[config.mk]
export PLATFORM = ihp-sg13g2
export DESIGN_NAME = i2s_tx
export DESIGN_NICKNAME = d
export VERILOG_FILES = /design/src/rtl/i2s_tx.sv
export SDC_FILE = /design/constraint.sdc
export NUM_CORES = 1
export LEC_CHECK = 0
export BUFFER_PORTS_ARGS = -buffer_cell sg13g2_buf_2
export CORE_ASPECT_RATIO = 2
export CORE_MARGIN = 25
export CORE_UTILIZATION = 50
export CTS_CLUSTER_SIZE = 7
export DETAILED_ROUTE_END_ITERATION = 10
export PLACE_DENSITY_LB_ADDON = 0.2
export SYNTH_ARGS = -nofsm -noshare
export SYNTH_HDL_FRONTEND = slang
export SYNTH_SLANG_ARGS = --single-unit
[constraint.sdc]
create_clock -name mclk -period 1.6 [get_ports mclk]
set_input_delay 0.08 -clock mclk [delete_from_list [all_inputs] [get_ports mclk]]
set_output_delay 0.08 -clock mclk [all_outputs]
set_load 0.02 [all_outputs]
[src/rtl/i2s_tx.sv]
// I2S transmitter: one-deep sample-pair buffer feeding left/right shifters, MSB one sclk after lrclk edge.
// Optional `I2S_TX_UNDERRUN_CNT_EN adds a saturating 16-bit underrun counter output.
module i2s_tx #(
    parameter int unsigned DATA_RES  = 24,
    parameter int unsigned SLOT_BITS = 32
) (
    input  logic                mclk,
    input  logic                reset,
    input  logic                next_sclk_fall,
    input  logic                next_lrclk_fall,
    input  logic                next_lrclk_rise,
    input  logic [DATA_RES-1:0] i_left,
    input  logic [DATA_RES-1:0] i_right,
    input  logic                i_valid,
    output logic                o_ready,
    output logic                o_sdata,
    output logic                o_frame_start,
`ifdef I2S_TX_UNDERRUN_CNT_EN
    output logic                o_underrun,
    output logic [15:0]         o_underrun_cnt
`else
    output logic                o_underrun
`endif
);

    localparam int unsigned CW = (SLOT_BITS > 1) ? $clog2(SLOT_BITS) : 1;

    typedef enum logic [1:0] {
        SYNC  = 2'd0,
        LEFT  = 2'd1,
        RIGHT = 2'd2
    } state_t;

    state_t              state_q, state_d;
    logic [CW-1:0]       cnt_q, cnt_d;
    logic [DATA_RES-1:0] hold_left_q, hold_left_d;
    logic [DATA_RES-1:0] hold_right_q, hold_right_d;
    logic                hold_full_q, hold_full_d;
    logic [DATA_RES-1:0] left_sh_q, left_sh_d;
    logic [DATA_RES-1:0] right_sh_q, right_sh_d;
    logic                sdata_q, sdata_d;
    logic                frame_start_q, frame_start_d;
    logic                underrun_q, underrun_d;
    logic                accept;
`ifdef I2S_TX_UNDERRUN_CNT_EN
    logic [15:0]         underrun_cnt_q, underrun_cnt_d;
`endif

    assign accept = i_valid && !hold_full_q;

    always_comb begin
        state_d       = state_q;
        cnt_d         = cnt_q;
        hold_left_d   = hold_left_q;
        hold_right_d  = hold_right_q;
        hold_full_d   = hold_full_q;
        left_sh_d     = left_sh_q;
        right_sh_d    = right_sh_q;
        sdata_d       = sdata_q;
        frame_start_d = 1'b0;
        underrun_d    = 1'b0;

        unique case (state_q)
            SYNC:    if (next_lrclk_fall) state_d = LEFT;
            LEFT:    if (next_lrclk_rise) state_d = RIGHT;
                     else if (next_lrclk_fall) state_d = LEFT;
            RIGHT:   if (next_lrclk_fall) state_d = LEFT;
            default: state_d = SYNC;
        endcase

        // Commit reads the buffer state before this edge's accept, so a
        // same-cycle accept into an empty buffer still counts as an underrun.
        if (next_lrclk_fall) begin
            if (hold_full_q) begin
                left_sh_d     = hold_left_q;
                right_sh_d    = hold_right_q;
                hold_full_d   = 1'b0;
                frame_start_d = 1'b1;
            end else begin
                left_sh_d  = '0;
                right_sh_d = '0;
                underrun_d = 1'b1;
            end
        end

        if (accept) begin
            hold_left_d  = i_left;
            hold_right_d = i_right;
            hold_full_d  = 1'b1;
        end

        if (next_sclk_fall) begin
            if (next_lrclk_fall || next_lrclk_rise) begin
                cnt_d = '0;
            end else if (cnt_q != CW'(SLOT_BITS - 1)) begin
                cnt_d = cnt_q + CW'(1);
            end

            // Shifting left keeps the next bit to send at the MSB of the active shifter.
            if (state_d == SYNC || cnt_d == '0 || cnt_d > CW'(DATA_RES)) begin
                sdata_d = 1'b0;
            end else if (state_d == LEFT) begin
                sdata_d   = left_sh_q[DATA_RES-1];
                left_sh_d = {left_sh_q[DATA_RES-2:0], 1'b0};
            end else begin
                sdata_d    = right_sh_q[DATA_RES-1];
                right_sh_d = {right_sh_q[DATA_RES-2:0], 1'b0};
            end
        end
    end

`ifdef I2S_TX_UNDERRUN_CNT_EN
    always_comb begin
        underrun_cnt_d = underrun_cnt_q;
        if (underrun_d && underrun_cnt_q != '1) begin
            underrun_cnt_d = underrun_cnt_q + 16'd1;
        end
    end
`endif

    always_ff @(posedge mclk) begin
        if (reset) begin
            state_q       <= SYNC;
            cnt_q         <= CW'(SLOT_BITS - 1);
            hold_left_q   <= '0;
            hold_right_q  <= '0;
            hold_full_q   <= 1'b0;
            left_sh_q     <= '0;
            right_sh_q    <= '0;
            sdata_q       <= 1'b0;
            frame_start_q <= 1'b0;
            underrun_q    <= 1'b0;
`ifdef I2S_TX_UNDERRUN_CNT_EN
            underrun_cnt_q <= '0;
`endif
        end else begin
            state_q       <= state_d;
            cnt_q         <= cnt_d;
            hold_left_q   <= hold_left_d;
            hold_right_q  <= hold_right_d;
            hold_full_q   <= hold_full_d;
            left_sh_q     <= left_sh_d;
            right_sh_q    <= right_sh_d;
            sdata_q       <= sdata_d;
            frame_start_q <= frame_start_d;
            underrun_q    <= underrun_d;
`ifdef I2S_TX_UNDERRUN_CNT_EN
            underrun_cnt_q <= underrun_cnt_d;
`endif
        end
    end

    assign o_ready       = !hold_full_q;
    assign o_sdata       = sdata_q;
    assign o_frame_start = frame_start_q;
    assign o_underrun    = underrun_q;
`ifdef I2S_TX_UNDERRUN_CNT_EN
    assign o_underrun_cnt = underrun_cnt_q;
`endif

endmodule

# == Word level (Yosys, flattened, before mapping) ==
# Index checks and enable logic that the tools add are counted.
# totals
in_bits,54
register_bits,107
elab_cells,50
# classes
bitwise,1
n_reduce_logical,11
mux,22
n_lt_le_gt_ge,1
addsub,1
eq_ne,4
# op_table
op,count
$mux 24,10
$mux 5,3
$mux 1,6
$add 5x1->5 const B,1
$gt 5x5->1 const B,1
$logic_not 5->1,1
$ne 5x5->1 const B,1
$eq 2x1->1 const B,2
$logic_not 2->1,2
$mux 2,2
$pmux 2 s2,1
$reduce_or 2->1,2
$logic_or 1x1->1,3
$eq 2x2->1 const B,1
$reduce_bool 2->1,1
$logic_and 1x1->1,1
$logic_not 1->1,1
$not 1->1,1

# == Logic depth before layout (Yosys ltp) ==
# Gate-level depths: netlist (run 1).
# depth
word_depth,9
mapped_depth,7
depth_no_buf,3

# == Worst setup path after synthesis (run 1) ==
# No wires, ideal clock.
# synth_path
path_type,reg2reg
from,register state_q[0]
to,register left_sh_q[6]
n_path_buf,3
synth_period_minus_slack_ns,0.926
required_time_ns,1.462
slack_ns,0.674
t_arrival_ns,0.787
setup_ns,0.138
path_stages_with_launch,7
path_cell_list,dfrbpq_1 buf_8 nor2b_2 nand4_1 buf_4 buf_8 a221oi_1
# synth_between
elab_chain_cells,8
# synth_rtl
item,line_no,text
from (decl),34,"state_t state_q, state_d;"
from (signal assigned),137,state_q <= state_d;
$eq 2x2->1 (tied with other cells),63,unique case (state_q)
$reduce_or 2->1 (no source line) / $mux 2 (equally long branches),--,
$pmux 2 s2 (*),63,
$logic_not 2->1,100,if (state_d == SYNC || cnt_d == '0 || cnt_d > CW'(DATA_RES)) begin
$logic_or 1x1->1 (2 in series),100,
$mux 24 (*),100,
$mux 24 (*),92,if (next_sclk_fall) begin
to (signal assigned),142,left_sh_q <= left_sh_d;
to (decl),39,"logic [DATA_RES-1:0] left_sh_q, left_sh_d;"
# Every way passes the cells marked *; elsewhere a longest branch is shown, timed or not.
# A chain may end at the register's enable or synchronous reset.

# == Worst setup path after layout (run 1) ==
# layout_path
from,register hold_full_q
to,output port o_ready
# layout_between
elab_chain_cells,1
# layout_rtl
item,line_no,text
from (decl),38,"logic hold_full_q, hold_full_d;"
from (signal assigned),141,hold_full_q <= hold_full_d;
$logic_not 1->1,153,assign o_ready = !hold_full_q;
to (decl),15,"output logic o_ready,"
# Every way passes these cells.

==> impl_metrics.tcl, run 1 <==
set metrics [dict create \
    status "finished with violations" \
    violations "max-fanout violations" \
    nNetsFinal 865 \
    tightest_slew_ns 0.375 \
    place_hpwl_um 15200 \
    num_rows 51 \
    cts_sinks 107 \
    skew_ns 0.00635 \
    netlist_instances 556 \
    cts-root-buf "buf_8" \
    ys_top_cells_by_area "dfrbpq_1, a21oi_1, nand2_1, a221oi_1, and3_1" \
    cp.required_ns 1.52 \
    gp_congestion 0.505 \
    drv_fanout 1 \
    postRouteAntennaNets 0 \
    die_area_sq_mm 0.0365 \
    cts-resized-gates 0 \
    start_util_pct 51.4 \
    clk_path_buf_depth 2 \
    maxCapViolCount 0 \
    pre_cts_slack_ns 0.348 \
    worstPathMaxFanout 8 \
    setup_slack_ns 0.282 \
    grt_setup_unrepaired "false" \
    leakage_nw 464 \
    synth_xor_area_share_pct 0 \
    wl_per_cell_um 23.8 \
    area_growth_pct 29.7 \
    routed_wl_um 19300 \
    h-tree-depth 4 \
    max_freq_mhz 759 \
    n_tap_cell 0 \
    drive_above_1_share_pct 10.7 \
    via_count 4764 \
    cts_tree "built" \
    synth_cell_type_count 26 \
    vias_per_cell 5.85 \
    syn_area_sq_mm 0.00965 \
    cp-start-kind "flip-flop" \
    peakVddDrop_mv 5.46 \
    numCtsBuffers 17 \
    core_area_sq_mm 0.0188 \
    grt-ovfl-total 0 \
    die-height_um 247 \
    cp-end-kind "primary output" \
    clk_pin_slew_ns 0.03 \
    yosys_warnings 1 \
    post-route-period-util_pct 82.4 \
    arrival_ns 1.24 \
    hold_violations 0 \
    post-route-min-period_ns 1.32 \
    grt_max_degree 17 \
    synth_common_cells "dfrbpq_1, a21oi_1, nand2_1, nor3_1, a221oi_1" \
    yosys.area_share.simple_pct 21.0 \
    ys_ff_latch 107 \
    synthMuxAreaShare_pct 0 \
    crit_type "flip-flop to primary output" \
    port_buffers 57 \
    drt_iter0_markers 366 \
    max-slew-margin-rel_pct 85.1 \
    powerDensity_mw_per_mm2 519 \
    antenna_found_initial 0 \
    finalSetupTns_ns 0 \
    io_pins 58 \
    synthFlopType "dfrbpq_1" \
    r2r_slack_ns 0.34 \
    synth_comb_area_leader "simple AND/OR/NAND/NOR gates" \
    dieWidth_um 148 \
    synth_seq_area_share_pct 54.3 \
    synth_top_area_cell "dfrbpq_1" \
    yosys.cell_count.top_type "dfrbpq_1" \
    antennaDiodeCount 0 \
    worst_hold_path_type "input pin to flip-flop" \
    syn_area_per_cell_sq_um 17.4 \
    drv_slew 0 \
    post-route-drc-count 0 \
    synth_top_area_share_pct 54.3 \
    grt_pass1_wl_um 31200 \
    setup_violations 0 \
    drt-pass1-iter-count 5 \
    grt_pass1_vias 4812 \
    grt_use_total_pct 7.52 \
    synth_compound_area_share_pct 17.5 \
    clock_latency_ns 0.30 \
    whs_ns 0.0244 \
]
==> critical path: stages, from the launching register on <==
cell and delay, ns:
dfrbpq_1 0.23, buf_1 0.16, buf_1 0.16, buf_1 0.19, inv_1 0.09, buf_2 0.12
==> worst paths after layout <==
| check | start | to | depth (start not counted) |
|---|---|---|---|
| worst max-delay path | hold_full_q | o_ready | 5 |
| worst min-delay path | next_lrclk_rise | state_q[1] | 3 |
| worst max register to register | state_q[0] | left_sh_q[1] | 4 |
| worst min register to register | hold_left_q[22] | hold_left_q[22] | 2 |
==> cell usage in the layout (no fill, tap or decap), types with 16 or more instances in the layout <==
cell             n
dlygate4sd3_1   49
buf_2           63
buf_1           78
and3_1          47
buf_16          16
a221oi_1        48
a21oi_1        102
tiehi          107
nor3_1          51
dfrbpq_1       107
nand2_1         98
==> where the power goes <==
part,switching (W),total [W],internal (W)
clock network,0.000749,0.00226,0.00151
logic,0.000260,0.000460,0.000200
registers,0.0000424,0.00378,0.00374
==> repair_timing <==
action                                 in CTS  in global routing
hold buffers                               49                  0
setup buffers                               0                  0
endpoints found under the hold margin      49                  0
==> area by class of cell <==
class                   instances  area [sq um]
inverters                       6          34.5
clock inverters                 5          27.2
repair buffers                192          1970
multi-input cells             380          3720
fillers                       930          6270
tie cells                     107           777
clock buffers                  17           749
flip-flops and latches        107          5240
==> registers in the layout, summed over array words and instances, names as in the netlist <==
register	flops
hold_left_q	24
hold_right_q	24
left_sh_q	24
right_sh_q	24
cnt_q	5
state_q	2
hold_full_q	1
o_frame_start	1
o_sdata	1
o_underrun	1
==> layer usage <==
layer / wire length (um) / GRT usage, % / vias up
Metal2: 11700 / 21.9 / 2121
Metal4: 984 / 0.248 / 3
Metal5: 4 / 0 / -
Metal3: 6630 / 9.33 / 144
Metal1: - / - / 2496
==> per-stage QoR <==
stage | utilization, % | cells | total power [W] | cell area (sq um)
floorplan | - | 662 | 0.00406 | 10400
global placement | 58.3 | 743 | 0.00418 | 10900
detailed placement | 58.3 | 743 | 0.00420 | 10900
CTS | 66.6 | 814 | 0.00653 | 12500
global route | 66.6 | 814 | 0.00669 | 12500
finish | 66.6 | 814 | 0.00650 | 12500
==> cell families (layout without fill, tap and decap cells) <==
group           after synthesis  after routing
compound gates              157            157
simple gates                223            223
buf+inv                      68            220
other cells                   1            107
flops                       107            107
Power figures use the tool's default switching activity.
==> run 2: changes to the inputs <==
Clock period 1.6 ns to 1.35 ns, I/O delays scaled along.
==> impl_metrics.tcl, run 2 (synthesis results as in run 1) <==
set metrics [dict create \
    leakage_nw 462 \
    port_buffers 57 \
    start_util_pct 51.4 \
    h-tree-depth 4 \
    gp_congestion 0.510 \
    worst_hold_path_type "input pin to flip-flop" \
    vias_per_cell 5.88 \
    grt-ovfl-total 0 \
    grt_setup_unrepaired "false" \
    regArea_sq_mm 0.00524 \
    dp_cells 749 \
    clk_path_buf_depth 2 \
    num_rows 51 \
    grt_max_degree 17 \
    grt_pass1_wl_um 31400 \
    crit_type "flip-flop to primary output" \
    grt_pass1_vias 4900 \
    core_area_sq_mm 0.0188 \
    n_tap_cell 0 \
    cp-start-kind "flip-flop" \
    setup_violations 0 \
    nNetsFinal 872 \
    drv_slew 0 \
    hold_violations 0 \
    die_area_sq_mm 0.0365 \
    worstPathMaxFanout 8 \
    arrival_ns 1.18 \
    io_pins 58 \
    drv_fanout 1 \
    antenna_found_initial 0 \
    antennaDiodeCount 0 \
    maxCapViolCount 0 \
    drt-pass1-iter-count 4 \
    cts_sinks 107 \
    drive_above_1_share_pct 10.8 \
    peakVddDrop_mv 6.59 \
    finalSetupTns_ns 0 \
    drt_iter0_markers 369 \
    slowest_stage "dfrbpq_1" \
    powerDensity_mw_per_mm2 613 \
    violations "max-fanout violations" \
    max_freq_mhz 802 \
    place_hpwl_um 14800 \
    cp-end-kind "primary output" \
    fillers 905 \
    dieWidth_um 148 \
    routed_wl_um 19500 \
    cts-resized-gates 0 \
    cp.required_ns 1.28 \
    post-route-min-period_ns 1.25 \
    status "finished with violations" \
    via_count 4828 \
    cts_tree "built" \
    grt_use_total_pct 7.55 \
    postRouteAntennaNets 0 \
    most-common-layout-cells "dfrbpq_1, tiehi, a21oi_1" \
    cts_setup_buffers 0 \
    max-slew-margin-rel_pct 89.9 \
    numCtsBuffers 17 \
    skew_ns 0.00365 \
    r2r_slack_ns 0.19 \
    cts-root-buf "buf_8" \
    wl_per_cell_um 23.7 \
    finish.utilization_pct 67.1 \
    die-height_um 247 \
    cts-hold-fix-buffers 50 \
    clk_pin_slew_ns 0.03 \
    cp_cell_sequence "buf_4 -> buf_2 -> buf_1 -> buf_1 -> inv_1 -> buf_2" \
    clock_latency_ns 0.30 \
    multi_input_area_sq_mm 0.00372 \
    area_growth_pct 30.6 \
    post-route-period-util_pct 92.4 \
    tightest_slew_ns 0.254 \
    cpPeakStageDelay_ns 0.21 \
    whs_ns 0.0743 \
    post-route-drc-count 0 \
    instances_no_fill 821 \
]
run 2: final cells by class:
type / count / area share [%]
clock buffer: 17 / 5.94
sequential: 107 / 41.6
inverter: 6 / 0.273
multi-input combinational: 380 / 29.5
clock inverter: 5 / 0.216
timing repair buffer: 199 / 16.3
tie: 107 / 6.16
run 2: power by group:
group | total (W) | switching [W] | internal, W
combinational | 0.000561 | 0.000312 | 0.000248
clock | 0.00269 | 0.000903 | 0.00178
sequential | 0.00448 | 0.0000485 | 0.00443
run 2: metrics by stage:
stage | total power (W) | cell area, sq um | worst slack [ns]
finish | 0.00773 | 12600 | 0.103
global route | 0.00796 | 12600 | 0.00349
CTS | 0.00776 | 12600 | 0.0861
detailed placement | 0.00498 | 11000 | 0.212
global placement | 0.00496 | 11000 | 0.266
floorplan | 0.00481 | 10400 | 0.424
run 2: final timing paths:
path / from / endpoint / cells after the start
setup / recovery: hold_full_q / o_ready / 6
hold / removal: next_lrclk_fall / cnt_q[0] / 4
setup reg to reg: state_q[0] / left_sh_q[18] / 5
hold reg to reg: hold_right_q[2] / hold_right_q[2] / 2
run 2: per-layer routing:
metal | global-route usage, % | up-vias | wire, um
Metal3 | 9.17 | 154 | 6590
Metal2 | 22.0 | 2164 | 11900
Metal5 | 0 | - | 4
Metal1 | - | 2508 | -
Metal4 | 0.521 | 2 | 1000
run 2: critical path: cells and delay by family, from the launching register on:
family	cells	cell delay, ns
buffers and inverters	6	0.68
flip-flops	1	0.21
==> run 3: changes to the inputs <==
Settings changed: RECOVER_POWER set to 25.
==> impl_metrics.tcl, run 3 (synthesis results as in run 1) <==
set metrics [dict create \
    cp_top_family "buffers and inverters" \
    io_pins 58 \
    crit_path_start "next_lrclk_rise" \
    grt_pass1_vias 4900 \
    vias_per_cell 5.89 \
    cp.required_ns 1.50 \
    finalSetupTns_ns 0 \
    violations "max-fanout violations" \
    area_growth_pct 30.1 \
    route.metal3.wl_um 6670 \
    via_count 4832 \
    place_hpwl_um 14800 \
    slowest_stage "dlygate4sd3_1" \
    antennaDiodeCount 0 \
    cts-root-buf "buf_8" \
    start_util_pct 51.4 \
    fillers 911 \
    grt-ovfl-total 0 \
    postRouteAntennaNets 0 \
    hold_start "next_sclk_fall" \
    switching_share_pct 16.3 \
    clk_path_buf_depth 2 \
    routed_wl_um 19500 \
    hold_violations 0 \
    finalPower_w 0.00772 \
    grt_setup_unrepaired "false" \
    finish.utilization_pct 66.9 \
    drive_above_1_share_pct 9.50 \
    grt_use_total_pct 7.55 \
    max_freq_mhz 783 \
    arrival_ns 1.43 \
    holdPathStages 3 \
    worstPathMaxFanout 7 \
    cts_sinks 107 \
    numCtsBuffers 17 \
    p_sw_w 0.00126 \
    multi_input_area_sq_mm 0.00372 \
    cp_cell_sequence "dlygate4sd3_1 -> buf_2 -> nor2_1 -> nand4_1 -> buf_1 -> buf_1 -> a221oi_1" \
    p_int_w 0.00646 \
    post-route-drc-count 0 \
    clock_latency_ns 0.30 \
    maxCapViolCount 0 \
    wl_metal2_um 11800 \
    die-height_um 247 \
    leakage_nw 463 \
    grt_pass1_wl_um 31400 \
    nNetsFinal 872 \
    cp_common_cell "buf_1" \
    regArea_sq_mm 0.00524 \
    status "finished with violations" \
    timing.rr.start "state_q[1]" \
    cp-start-kind "input pin" \
    gp_congestion 0.510 \
    die_area_sq_mm 0.0365 \
    comb_power_share_pct 7.1 \
    worst_hold_path_type "input pin to flip-flop" \
    seqPwrFrac_pct 58.1 \
    skew_ns 0.00365 \
    core_area_sq_mm 0.0188 \
    tightest_slew_ns 0.235 \
    n_tap_cell 0 \
    post-route-period-util_pct 94.6 \
    port_buffers 57 \
    antenna_found_initial 0 \
    cpPeakStageDelay_ns 0.37 \
    wl_per_cell_um 23.7 \
    dieWidth_um 148 \
    grt_max_degree 17 \
    h-tree-depth 4 \
    drt-pass1-iter-count 4 \
    reg2reg_depth 4 \
    drv_fanout 1 \
    cp-end-kind "flip-flop" \
    powerDensity_mw_per_mm2 615 \
    max-slew-margin-rel_pct 90.6 \
    p_clk_share_pct 34.8 \
    cts_tree "built" \
    post-route-min-period_ns 1.28 \
    crit_type "input pin to flip-flop" \
    crit_buf_inv 4 \
    num_rows 51 \
    dr_wl_metal4_um 963 \
    drv_slew 0 \
    drt_iter0_markers 368 \
    cp_num_cells 7 \
    peakVddDrop_mv 7.38 \
    clk_pin_slew_ns 0.03 \
    most-common-layout-cells "dfrbpq_1, tiehi, a21oi_1" \
    setup_violations 0 \
]
## run 3: metal layers
metal | up-vias | track usage, % | part of all wire, %
Metal1 | 2508 | - | -
Metal2 | 2173 | 22.0 | 61
Metal3 | 151 | 9.17 | 34
Metal4 | 0 | 0.521 | 5.0
Metal5 | - | 0 | 0
## run 3: area by class of cell
class,count,area share (%)
sequential,107,41.7
multi-input combinational,380,29.6
timing repair buffer,199,16.0
tie,107,6.18
clock buffer,17,5.97
inverter,6,0.274
clock inverter,5,0.217
## run 3: power by group through the flow
stage	sequential, W	clock [W]	combinational (W)
final	0.00448	0.00269	0.000550
after global routing	0.00449	0.00285	0.000614
after CTS	0.00448	0.00273	0.000550
after detailed placement	0.00452	0	0.000460
after global placement	0.00452	0	0.000447
after floorplan	0.00450	0	0.000309
## run 3: through the flow
stage | worst slack, ns | cells | instance area, sq um | hold slack (ns)
finish | 0.0730 | 821 | 12600 | 0.111
global route | 0.00349 | 821 | 12600 | 0.121
CTS | 0.0861 | 821 | 12600 | 0.0609
detailed placement | 0.212 | 749 | 11000 | 0.243
global placement | 0.266 | 749 | 11000 | 0.238
floorplan | 0.424 | 662 | 10400 | 0.173
## run 3: worst min-delay path: stages
cell and delay, ns:
buf_2 0.09, nand4_1 0.09, and2_1 0.10
## run 3: path summary, 6_finish.rpt
path	slack, ns	end
worst max-delay path	0.07	left_sh_q[18]
worst min-delay path	0.11	right_sh_q[0]
worst max register to register	0.16	right_sh_q[19]
worst min register to register	0.30	hold_right_q[2]
## run 3: repair_timing
item	CTS	global route
hold buffers	50	0
endpoints found under the hold margin	50	0
resized for setup	0	0
setup buffers	0	0
